--- src/rtl/rc4_prga_core.sv ---
// RC4 keystream generator / single-message decrypt engine with start/done handshake and abort.
// Optional macro RC4_CHARSET_EXT_EN widens the accepted plaintext set (upper case, digits, 0x21..0x2F).
module rc4_prga_core #(
    parameter int MSG_LEN = 32,
    parameter int RD_LAT  = 2,
    parameter int K_W     = 8
) (
    input  logic           clk,
    input  logic           reset_n,
    input  logic           start,
    input  logic           abort,
    input  logic           check_bypass,
    input  logic [7:0]     q_data,
    output logic           mem_req,
    output logic [1:0]     mem_sel,
    output logic [7:0]     addr,
    output logic [7:0]     wdata,
    output logic           wen,
    output logic           busy,
    output logic           done,
    output logic [1:0]     result,
    output logic [K_W-1:0] k_out
);

    typedef enum logic [3:0] {
        IDLE, INC_I, RD_SI, ADD_J, RD_SJ, WR_I, WR_J, RD_F, RD_CT, WR_PT, CHK, FAIL, DONE
    } state_t;

    localparam logic [1:0]     SEL_NONE = 2'd0;
    localparam logic [1:0]     SEL_S    = 2'd1;
    localparam logic [1:0]     SEL_ROM  = 2'd2;
    localparam logic [1:0]     SEL_RAM  = 2'd3;
    localparam logic [2:0]     LAT      = 3'(RD_LAT);
    localparam logic [K_W-1:0] K_LAST   = K_W'(MSG_LEN - 1);

    state_t         state, state_n;
    logic [7:0]     i, i_n, j, j_n, si, si_n, sj, sj_n, f, f_n, ct, ct_n, pt, pt_n;
    logic [K_W-1:0] k, k_n;
    logic [2:0]     cnt, cnt_n;
    logic [1:0]     result_n, mem_sel_n;
    logic [7:0]     addr_n, wdata_n;
    logic           wen_n, busy_n, done_n, rd_last;

    function automatic logic in_charset(input logic [7:0] b);
        logic ok;
        ok = (b >= 8'h61 && b <= 8'h7A) || (b == 8'h20);
`ifdef RC4_CHARSET_EXT_EN
        ok = ok || (b >= 8'h41 && b <= 8'h5A) || (b >= 8'h30 && b <= 8'h39) ||
             (b >= 8'h21 && b <= 8'h2F);
`endif
        return ok;
    endfunction

    // A read state lasts 1+RD_LAT cycles; q_data is captured on its final cycle.
    assign rd_last = (cnt == LAT);

    always_ff @(posedge clk or negedge reset_n) begin
        if (!reset_n) begin
            state   <= IDLE;
            i       <= '0;
            j       <= '0;
            k       <= '0;
            si      <= '0;
            sj      <= '0;
            f       <= '0;
            ct      <= '0;
            pt      <= '0;
            cnt     <= '0;
            result  <= '0;
            mem_req <= 1'b0;
            mem_sel <= '0;
            addr    <= '0;
            wdata   <= '0;
            wen     <= 1'b0;
            busy    <= 1'b0;
            done    <= 1'b0;
            k_out   <= '0;
        end else begin
            state   <= state_n;
            i       <= i_n;
            j       <= j_n;
            k       <= k_n;
            si      <= si_n;
            sj      <= sj_n;
            f       <= f_n;
            ct      <= ct_n;
            pt      <= pt_n;
            cnt     <= cnt_n;
            result  <= result_n;
            mem_req <= busy_n;
            mem_sel <= mem_sel_n;
            addr    <= addr_n;
            wdata   <= wdata_n;
            wen     <= wen_n;
            busy    <= busy_n;
            done    <= done_n;
            k_out   <= k_n;
        end
    end

    always_comb begin
        state_n  = state;
        i_n      = i;
        j_n      = j;
        k_n      = k;
        si_n     = si;
        sj_n     = sj;
        f_n      = f;
        ct_n     = ct;
        pt_n     = pt;
        cnt_n    = 3'd0;
        result_n = result;

        unique case (state)
            IDLE, DONE: begin
                if (start) begin
                    state_n  = INC_I;
                    i_n      = 8'd0;
                    j_n      = 8'd0;
                    k_n      = '0;
                    result_n = 2'b00;
                end
            end
            INC_I: begin
                i_n     = i + 8'd1;
                state_n = RD_SI;
            end
            RD_SI: begin
                if (rd_last) begin
                    si_n    = q_data;
                    state_n = ADD_J;
                end else cnt_n = cnt + 3'd1;
            end
            ADD_J: begin
                j_n     = j + si;
                state_n = RD_SJ;
            end
            RD_SJ: begin
                if (rd_last) begin
                    sj_n    = q_data;
                    state_n = WR_I;
                end else cnt_n = cnt + 3'd1;
            end
            WR_I: state_n = WR_J;
            WR_J: state_n = RD_F;
            RD_F: begin
                if (rd_last) begin
                    f_n     = q_data;
                    state_n = RD_CT;
                end else cnt_n = cnt + 3'd1;
            end
            RD_CT: begin
                if (rd_last) begin
                    ct_n    = q_data;
                    state_n = WR_PT;
                end else cnt_n = cnt + 3'd1;
            end
            WR_PT: begin
                pt_n    = f ^ ct;
                state_n = CHK;
            end
            CHK: begin
                if (!(check_bypass || in_charset(pt))) begin
                    state_n  = FAIL;
                    result_n = 2'b10;
                end else if (k == K_LAST) begin
                    state_n  = DONE;
                    result_n = 2'b01;
                end else if (abort) begin
                    state_n  = DONE;
                    result_n = 2'b11;
                end else begin
                    k_n     = k + 1'b1;
                    state_n = INC_I;
                end
            end
            FAIL:    state_n = DONE;
            default: state_n = IDLE;
        endcase

        // Outputs are decoded from the next state so the registered copies line up with it.
        mem_sel_n = SEL_NONE;
        addr_n    = 8'd0;
        wdata_n   = 8'd0;
        wen_n     = 1'b0;
        busy_n    = (state_n != IDLE) && (state_n != DONE);
        done_n    = (state_n == DONE);
        unique case (state_n)
            RD_SI: begin mem_sel_n = SEL_S; addr_n = i_n; end
            RD_SJ: begin mem_sel_n = SEL_S; addr_n = j_n; end
            WR_I:  begin mem_sel_n = SEL_S; addr_n = i_n; wdata_n = sj_n; wen_n = 1'b1; end
            WR_J:  begin mem_sel_n = SEL_S; addr_n = j_n; wdata_n = si_n; wen_n = 1'b1; end
            RD_F:  begin mem_sel_n = SEL_S; addr_n = si_n + sj_n; end
            RD_CT: begin mem_sel_n = SEL_ROM; addr_n = 8'(k_n); end
            WR_PT: begin mem_sel_n = SEL_RAM; addr_n = 8'(k_n); wdata_n = f_n ^ ct_n; wen_n = 1'b1; end
            default: ;
        endcase
    end

endmodule
--- config.mk ---
export PLATFORM = asap7
export DESIGN_NAME = rc4_prga_core
export DESIGN_NICKNAME = d
export VERILOG_FILES = /design/src/rtl/rc4_prga_core.sv
export SDC_FILE = /design/constraint.sdc
export NUM_CORES = 1
export LEC_CHECK = 0
export BUFFER_PORTS_ARGS = -buffer_cell BUFx2_ASAP7_75t_R
export CELL_PAD_IN_SITES_DETAIL_PLACEMENT = 0
export CELL_PAD_IN_SITES_GLOBAL_PLACEMENT = 1
export CORE_MARGIN = 0.75
export CORE_UTILIZATION = 44
export CORNER = BC
export DETAILED_ROUTE_END_ITERATION = 8
export PLACE_DENSITY_LB_ADDON = 0.1
export SLEW_MARGIN = 20
export SYNTH_ARGS = -nofsm -noshare
export SYNTH_HDL_FRONTEND = slang
export SYNTH_SLANG_ARGS = --single-unit
--- constraint.sdc ---
# times in ps, capacitances in fF
create_clock -name clk -period 410 [get_ports clk]
set_input_delay 61.5 -clock clk [delete_from_list [all_inputs] [get_ports clk]]
set_output_delay 61.5 -clock clk [all_outputs]
set_load 5 [all_outputs]
==> results of run 1 <==
[cells by family after synthesis]
family,count (synthesis),synth area share (%)
AO/OA/AOI/OAI,158,22.3
AND/OR/NAND/NOR,145,17.4
flip-flops,94,45.7
buffers and inverters,99,6.63
adder cells (fa/ha/maj),14,3.20
other,1,0.0561
XOR/XNOR,23,4.73
[synth_stat cells (2+ instances only)]
cell | instances | area (um2)
AND2x2 | 19 | 1.66
AND3x1 | 15 | 1.31
AND4x1 | 4 | 0.408
AO21x1 | 34 | 2.97
AO221x1 | 5 | 0.729
AO221x2 | 2 | 0.321
AO22x1 | 6 | 0.787
AO32x1 | 9 | 1.05
AOI211x1 | 3 | 0.525
AOI21x1 | 9 | 1.05
AOI22x1 | 3 | 0.437
BUFx2 | 18 | 1.31
BUFx3 | 5 | 0.437
DFFASRHQNx1 | 94 | 35.6
FAx1 | 9 | 1.84
INVx1 | 75 | 3.28
MAJx2 | 5 | 0.656
NAND2x1 | 41 | 3.59
NAND2x2 | 2 | 0.292
NAND3x1 | 3 | 0.481
NOR2x1 | 12 | 1.05
OA211x2 | 9 | 1.05
OA21x2 | 54 | 5.51
OAI21x1 | 19 | 2.22
OR2x2 | 13 | 1.14
OR3x1 | 27 | 2.36
OR4x1 | 2 | 0.204
OR5x1 | 2 | 0.233
XNOR2x2 | 11 | 1.76
XOR2x2 | 12 | 1.92
[metal layers]
| layer | routed length [um] | share of wire [%] | up-vias |
|---|---|---|---|
| M2 | 634 | 39 | 3064 |
| M7 | 0 | 0 | - |
| M4 | 113 | 7.0 | 33 |
| M1 | - | - | 1953 |
| M3 | 822 | 51 | 243 |
| M5 | 35 | 2.2 | 0 |
| M6 | 0 | 0 | 0 |
[path summary, 6_finish.rpt]
path | end | depth (start not counted) | startpoint | slack [ps]
setup / recovery | addr[6]$_DFF_PN0_ | 15 | cnt[1]$_DFF_PN0_ | 25
hold / removal | result[0]$_DFFE_PN0P_ | 1 | reset_n | 27
setup reg to reg | addr[6]$_DFF_PN0_ | 15 | cnt[1]$_DFF_PN0_ | 25
hold reg to reg | i[7]$_DFF_PN0_ | 1 | i[7]$_DFF_PN0_ | 42
max in group asynchronous | ct[2]$_DFF_PN0_ | 2 | reset_n | 295
min in group clk | wdata[7]$_DFF_PN0_ | 3 | q_data[7] | 30
[metrics by stage]
step           hold WS [ps]  total power, mW  utilization, %
2_1_floorplan          38.6             1.42               -
3_3_place_gp           41.4             1.54            49.6
3_5_place_dp           42.7             1.55            49.6
4_1_cts                28.5             1.75            50.5
5_1_grt                27.5             1.81            50.5
6_report               26.9             1.75            50.5
[layout make-up]
cell class,count,area (um2),share of cell area [%]
flip-flops and latches,94,35.6,40.2
well taps,98,2.86,3.22
clock buffers,13,1.47,1.66
repair buffers,52,4.02,4.53
inverters,75,3.28,3.70
multi-input cells,340,37.2,41.9
tie cells,94,4.11,4.63
clock inverters,2,0.175,0.197
[power by group]
part | switching (mW) | total, mW | internal (mW)
logic | 0.507 | 0.978 | 0.471
registers | 0.0956 | 0.560 | 0.465
clock network | 0.117 | 0.207 | 0.0894
total | 0.720 | 1.75 | 1.03
[sequential cells by signal (all words and copies together), names as in the netlist]
signal	flops
done	1
cnt	3
k	8
f	8
i	8
busy	1
result	2
pt	8
mem_sel	2
ct	8
wen	1
wdata	8
j	8
addr	8
sj	8
state	4
si	8
==> reports/qor.yml, run 1 <==
diodes: 0
hold_buffers: 0
place_inst: 753
p_leak_nw: 43.9
worst_slew_pin_slew_ps: 150
rsz0062_at_grt: "false"
grt_overflow_total: 0
die_y_um: 14.8
wl_per_cell_um: 2.09
final_cell_area_um2: 88.7
hpwlAfterDp_um: 1220
post-place-ws_ps: 32.8
synth-warning-count: 1
vdd_drop_max_uv: 3620
slew_violations: 0
grt_pass1_vias: 4803
placed_area_um2: 87.1
cts_root_buffer: "BUFx4"
stdcell_count: 768
syn_area_per_cell_um2: 0.146
setup_slack_ps: 25.2
clock_latency_ps: 50
busiest_layer: "M2"
worstPathMaxFanout: 10
layout.nets: 688
synth_ff_type: "DFFASRHQNx1"
groute.layer.m4.usage_pct: 1.79
synth-seq-cells: 94
fillers: 951
grt_pass1_wl_um: 2520
skew_ps: 3.97
maxCapViolations: 0
dr_total_vias: 5293
h-tree-depth: 3
grt_use_total_pct: 9.34
core_um2: 176
finalCritPeriodShare_pct: 93.9
drt_wl_total_um: 1610
fmax_mhz: 2600
period_minus_slack_ps: 385
path_cells: "INVx1 -> AND3x1 -> NAND2x2 -> OA21x2 -> AND2x2 -> MAJx2 -> MAJx2 -> FAx1 -> INVx1 -> FAx1 -> INVx1 -> FAx1 -> XNOR2x2 -> AO22x1 -> AO221x2"
use_m3_pct: 19.0
postCtsSetupBuffers: 0
start_kind: "register"
syn_area_um2: 78.0
rows: 49
pin_count: 45
path_class: "register to register"
grt_start_max_net_pins: 57
drt_iter0_drc: 201
crit_required_ps: 454
crit_slowest_cell: "DFFASRHQNx1"
layout_common_cells: "94 x DFFASRHQNx1, 94 x TIEHIx1, 75 x INVx1"
grtUsagem2_pct: 22.4
cpPeakStageDelay_ps: 54
numClockSinks: 94
cts_tree: "done"
clockBufferDepth: 2
dieArea_um2: 220
tns_ps: 0
die_width_um: 14.8
vias_per_cell: 6.89
gp_congestion: 0.561
worstPathArrival_ps: 429
cts_resized: 0
power.density_nw_per_um2: 19700
hold_path_class: "primary input to asynchronous set/reset pin"
finalHoldViolations: 0
drc: 0
antenna_left: 0
crit_family: "adder cells"
drt-pass1-iter-count: 4
slew_headroom_pct: 53.1
ys_seq_area_share_pct: 45.7
start_util_pct: 44.4
drive_above_1_share_pct: 30.0
synth-async-reset-ratio_pct: 100
netlist_instances: 534
path_clk_slew_ps: 21
critical_path_buf_inv_count: 3
setup_viol: 0
cts_buffers: 9
status: "finished clean"
place.port_buffers: 44
syn2layout_area_growth_pct: 13.7
yosysUniqueCellTypes: 42
cp-end-kind: "register"
Power figures use the tool's default switching activity.
==> run 2, diff against run 1 <==
--- a/config.mk
+++ b/config.mk
@@ -9,7 +9,7 @@
 export CELL_PAD_IN_SITES_DETAIL_PLACEMENT = 0
 export CELL_PAD_IN_SITES_GLOBAL_PLACEMENT = 1
 export CORE_MARGIN = 0.75
-export CORE_UTILIZATION = 44
+export CORE_UTILIZATION = 50
 export CORNER = BC
 export DETAILED_ROUTE_END_ITERATION = 8
 export PLACE_DENSITY_LB_ADDON = 0.1
==> run 2 against run 1 <==
Effect of this change: via count rose by 1.2%; die area fell by 11%; clock skew rose by 0.21 ps; clock power rose by 8%; setup slack got worse by 4.6 ps; cell count fell by 0.65%; maximum frequency fell by 1.2%; first-iteration DRC count fell by 29%; routed wire length rose by 2.1%; largest cell class unchanged.
==> reports/qor.yml, run 2 (synthesized netlist as in run 1, its figures left out) <==
numClockSinks: 94  # unchanged
vias_per_cell: 7.02  # +1.9%
wl_m4_um: 115  # +1.8%
grt_pass1_wl_um: 2560  # +1.7%
drt_iter0_drc: 143  # -29%
pin_count: 45  # unchanged
crit_slowest_cell: "DFFASRHQNx1"
grt_pass1_vias: 4863  # +1.2%
cts_root_buffer: "BUFx4"
placed_area_um2: 86.9  # -0.27%
place.port_buffers: 44  # unchanged
grt_start_max_net_pins: 49  # -14%
path_clk_slew_ps: 23  # +2 ps
core_um2: 155  # -12%
finalHoldViolations: 0  # unchanged
grt_overflow_total: 0  # unchanged
drt-m2-wl_um: 619  # -2.4%
layout.nets: 688  # unchanged
clock_latency_ps: 51  # about the same
reg2reg_slack_ps: 21  # -5 ps
p_leak_nw: 44.0  # +0.15%
drc: 0  # unchanged
final_cell_area_um2: 88.9  # +0.21%
maxCapViolations: 0  # unchanged
diodes: 0  # unchanged
vdd_drop_max_uv: 3600  # -0.32%
reg2reg_depth: 16  # +1
dieArea_um2: 196  # -11%
status: "finished clean"
finalCritPeriodShare_pct: 95.0  # +1.1 points
period_minus_slack_ps: 389  # +4.58 ps
rows: 46  # -6.1%
drt_wl_total_um: 1640  # +2.1%
m3WireLength_um: 865  # +5.2%
wl_per_cell_um: 2.15  # +2.8%
worstPathMaxFanout: 13  # +3
worstPathArrival_ps: 435  # +7 ps
crit_required_ps: 456  # +2 ps
hold_slack_ps: 29.0  # +2.10 ps
fmax_mhz: 2570  # -1.2%
path_class: "register to register"
skew_ps: 4.18  # +0.212 ps
path_cells: "INVx1 -> AND3x1 -> NAND2x2 -> BUFx3 -> NAND2x1 -> OA21x2 -> MAJx2 -> MAJx2 -> FAx1 -> INVx1 -> FAx1 -> INVx1 -> FAx1 -> XNOR2x2 -> AO22x1 -> AO221x2"
cp-end-kind: "register"
cpPeakStageDelay_ps: 53  # about the same
layout_common_cells: "94 x DFFASRHQNx1, 94 x TIEHIx1, 75 x INVx1"
setup_viol: 0  # unchanged
slew_violations: 0  # unchanged
start_kind: "register"
crit_start: "cnt[1]$_DFF_PN0_"
start_util_pct: 50.4  # +6.0 points
drive_above_1_share_pct: 30.1  # +0.10 points
antenna_left: 0  # unchanged
rsz0062_at_grt: "false"
fillers: 835  # -12%
cts_resized: 0  # unchanged
clockBufferDepth: 2  # unchanged
hold_start: "q_data[2]"
syn2layout_area_growth_pct: 14.0
hold_buffers: 0  # unchanged
die_width_um: 14.0  # -5.6%
r2r-start: "cnt[1]$_DFF_PN0_"
power.density_nw_per_um2: 19900  # +1.0%
gp_congestion: 0.571  # +1.8%
cts_buffers: 9  # unchanged
critPathCapture: "addr[6]$_DFF_PN0_"
reg2reg_to: "addr[6]$_DFF_PN0_"
hold_path_class: "primary input to register"
drt-pass1-iter-count: 4  # unchanged
worst_slew_pin_slew_ps: 171  # +21.4 ps
h-tree-depth: 3  # unchanged
slew_headroom_pct: 46.4  # -6.7 points
die_y_um: 14.0  # -5.6%
dr_total_vias: 5357  # +1.2%
cts_tree: "done"
tns_ps: 0  # unchanged
hpwlAfterDp_um: 1250  # +2.1%
grt_use_total_pct: 10.6  # +1.3 points
postCtsSetupBuffers: 0  # unchanged
==> run 2: how the worst min path moves through the flow <==
| stage | to | depth (start not counted) |
|---|---|---|
| final | ct[2]$_DFF_PN0_ | 2 |
| after global routing | ct[2]$_DFF_PN0_ | 2 |
| after CTS | wdata[2]$_DFF_PN0_ | 2 |
| after detailed placement | i[7]$_DFF_PN0_ | 1 |
| after floorplan | i[7]$_DFF_PN0_ | 1 |
| after global placement | i[7]$_DFF_PN0_ | 1 |
==> run 2: through the flow <==
stage                     total power, mW  utilization (%)  instances  setup slack, ps
after floorplan                      1.42                -        627             32.2
after global placement               1.54             56.1        747             30.4
after detailed placement             1.55             56.1        747             24.4
after CTS                            1.77             57.4        763             20.2
after global routing                 1.83             57.4        763             6.75
final                                1.77             57.4        763             20.6
==> run 2: layout make-up <==
| type | count | area [um2] | share of cell area, % |
|---|---|---|---|
| Sequential cell | 94 | 35.6 | 40.1 |
| Clock inverter | 5 | 0.685 | 0.771 |
| Tie cell | 94 | 4.11 | 4.62 |
| Inverter | 75 | 3.28 | 3.69 |
| Multi-Input combinational cell | 340 | 37.2 | 41.8 |
| Timing Repair Buffer | 52 | 3.97 | 4.46 |
| Clock buffer | 11 | 1.39 | 1.56 |
| Tap cell | 92 | 2.68 | 3.02 |
==> run 2: layer usage <==
layer	track usage, %	share of wire [%]	vias up
M7	0	0	-
M6	0	0	0
M5	3.14	2.4	0
M4	1.94	7.0	37
M3	22.1	53	281
M2	24.7	38	3085
M1	-	-	1954
==> run 2: worst max-delay path, delay by kind of cell (launching register included) <==
family | cells | cell delay [ps]
XOR/XNOR | 1 | 28
flip-flops | 1 | 53
buffers and inverters | 4 | 70
AO/OA/AOI/OAI | 3 | 59
adder cells (fa/ha/maj) | 5 | 101
AND/OR/NAND/NOR | 3 | 72
==> run 2: report_power, final <==
part	leakage [nW]	total [mW]	internal [mW]	switching, mW
sequential	10.2	0.563	0.465	0.0983
combinational	32.3	0.981	0.471	0.510
clock	1.50	0.223	0.0948	0.128
total	44.0	1.77	1.03	0.737
==> run 3, diff against run 2 <==
--- a/config.mk
+++ b/config.mk
@@ -9,8 +9,9 @@
 export CELL_PAD_IN_SITES_DETAIL_PLACEMENT = 0
 export CELL_PAD_IN_SITES_GLOBAL_PLACEMENT = 1
 export CORE_MARGIN = 0.75
-export CORE_UTILIZATION = 50
+export CORE_UTILIZATION = 51
 export CORNER = BC
+export CTS_BUF_LIST = BUFx4_ASAP7_75t_R
 export DETAILED_ROUTE_END_ITERATION = 8
 export PLACE_DENSITY_LB_ADDON = 0.1
 export SLEW_MARGIN = 20
==> run 3 against run 2 <==
Effect of this change: first-iteration DRC count is 30% higher; critical path type unchanged; non-clock buffer count stayed put; clock-buffer cell count is 1 lower; sequential share of layout area is 0.29 points higher; setup slack better by 6.3 ps.
==> reports/qor.yml, run 3 (synthesized netlist as in run 1, its figures left out) <==
status: "finished clean"
path_class: "register to register"
hold_path_class: "primary input to asynchronous set/reset pin"
gp_congestion: 0.575  # +0.65%
worstPathArrival_ps: 428  # -7 ps
drt_wl_total_um: 1620  # -1.0%
worst_slew_pin_slew_ps: 176  # +4.69 ps
finalHoldViolations: 0  # unchanged
slew_headroom_pct: 45.0  # -1.5 points
fmax_mhz: 2610  # +1.6%
tns_ps: 0  # unchanged
clock_latency_ps: 50  # about the same
cts_buffers: 9  # unchanged
grt_overflow_total: 0  # unchanged
diodes: 0  # unchanged
pin_count: 45  # unchanged
dieArea_um2: 192  # -1.8%
use_m3_pct: 22.7  # +0.63 points
critical_path_buf_inv_count: 3  # -1
rows: 45  # -2.2%
crit_slowest_cell: "DFFASRHQNx1"
path_clk_slew_ps: 23  # about the same
antenna_left: 0  # unchanged
drive_above_1_share_pct: 30.1  # unchanged
cpPeakStageDelay_ps: 54  # about the same
wl_per_cell_um: 2.13  # -0.78%
setup_slack_ps: 26.9  # +6.30 ps
hold_buffers: 0  # unchanged
grtUsagem2_pct: 24.7  # -0.032 points
period_minus_slack_ps: 383  # -6.30 ps
layout.nets: 688  # unchanged
vdd_drop_max_uv: 3960  # +9.9%
grt_use_total_pct: 10.7  # +0.054 points
die_width_um: 13.9  # -0.88%
drt-pass1-iter-count: 3  # -1
die_y_um: 13.9  # -0.88%
start_util_pct: 52.2  # +1.8 points
worstPathMaxFanout: 10  # -3
h-tree-depth: 3  # unchanged
layout_common_cells: "94 x DFFASRHQNx1, 94 x TIEHIx1, 75 x INVx1"
setup_viol: 0  # unchanged
dr_total_vias: 5472  # +2.1%
crit_required_ps: 455  # about the same
rsz0062_at_grt: "false"
busiest_layer: "M2"
power.density_nw_per_um2: 19600  # -1.3%
clockBufferDepth: 2  # unchanged
path_cells: "INVx1 -> AND3x1 -> NAND2x2 -> OA21x2 -> AND2x2 -> MAJx2 -> MAJx2 -> FAx1 -> INVx1 -> FAx1 -> INVx1 -> FAx1 -> XNOR2x2 -> AO22x1 -> AO221x2"
grt_start_max_net_pins: 50  # +2.0%
vias_per_cell: 7.19  # +2.4%
cts_resized: 0  # unchanged
slew_violations: 0  # unchanged
cp-end-kind: "register"
drc: 0  # unchanged
maxCapViolations: 0  # unchanged
core_um2: 150  # -3.4%
drt_iter0_drc: 186  # +30%
hpwlAfterDp_um: 1240  # -0.45%
p_leak_nw: 43.6  # -0.94%
cts_tree: "done"
place.port_buffers: 44  # unchanged
finalCritPeriodShare_pct: 93.4  # -1.5 points
grt_pass1_vias: 4962  # +2.0%
crit_family: "adder cells"
syn2layout_area_growth_pct: 13.1
grt_pass1_wl_um: 2570  # +0.39%
post-place-ws_ps: 32.9  # +8.54 ps
start_kind: "register"
numClockSinks: 94  # unchanged
groute.layer.m4.usage_pct: 2.47  # +0.53 points
postCtsSetupBuffers: 0  # unchanged
skew_ps: 4.51  # +0.333 ps
cts_root_buffer: "BUFx4"
-- run 3: changes by cell type in the layout (fill, tap and decap cells not counted), sizes merged --
cell / previous run / this run
BUF: 63 / 62
INV: 79 / 81
CKINVDC: 1 / 0
-- run 3: per-layer routing --
metal	part of all wire (%)	wire length (um)	vias to the layer above
M7	0	0	-
M3	53	861	280
M2	37	597	3211
M6	0	0	0
M5	1.4	22	0
M1	-	-	1954
M4	8.7	142	27
-- run 3: worst reg2reg max path: stages, from the launching register on --
cell,delay (ps)
DFFASRHQNx1,54
INVx1,16
AND3x1,42
NAND2x2,22
OA21x2,28
AND2x2,18
MAJx2,20
MAJx2,21
FAx1,15
INVx1,12
FAx1,25
INVx1,15
FAx1,20
XNOR2x2,28
AO22x1,18
AO221x2,25
-- run 3: final cells by class --
cell class | instances | area [um2]
clock buffer | 10 | 1.02
clock inverter | 6 | 0.467
tap | 90 | 2.62
sequential | 94 | 35.6
tie | 94 | 4.11
inverter | 75 | 3.28
timing repair buffer | 52 | 3.97
multi-input combinational | 340 | 37.2
fill | 819 | 61.3
-- run 3: worst paths after layout --
path	from	end	slack (ps)	cells past startpoint
setup / recovery	cnt[1]$_DFF_PN0_	addr[6]$_DFF_PN0_	27	15
hold / removal	reset_n	wdata[1]$_DFF_PN0_	29	1
setup reg to reg	cnt[1]$_DFF_PN0_	addr[6]$_DFF_PN0_	27	15
hold reg to reg	i[7]$_DFF_PN0_	i[7]$_DFF_PN0_	43	1
max in group asynchronous	reset_n	k[1]$_DFF_PN0_	298	2
min in group clk	q_data[2]	wdata[2]$_DFF_PN0_	31	2
-- run 3: metrics by stage --
stage | util [%] | cell area [um2] | total power [mW] | hold WS (ps) | std cells
floorplan | - | 82.1 | 1.42 | 38.6 | 627
global placement | 58.0 | 86.8 | 1.54 | 41.7 | 745
detailed placement | 58.0 | 86.8 | 1.55 | 42.3 | 745
CTS | 59.0 | 88.3 | 1.73 | 30.0 | 761
global route | 59.0 | 88.3 | 1.79 | 28.3 | 761
finish | 59.0 | 88.3 | 1.73 | 29.1 | 761
-- run 3: where the power goes --
| group | total [mW] | leakage [nW] | internal [mW] | switching (mW) |
|---|---|---|---|---|
| logic | 0.982 | 32.3 | 0.471 | 0.511 |
| registers | 0.560 | 10.2 | 0.465 | 0.0953 |
| clock network | 0.189 | 1.09 | 0.0664 | 0.123 |
| total | 1.73 | 43.6 | 1.00 | 0.729 |
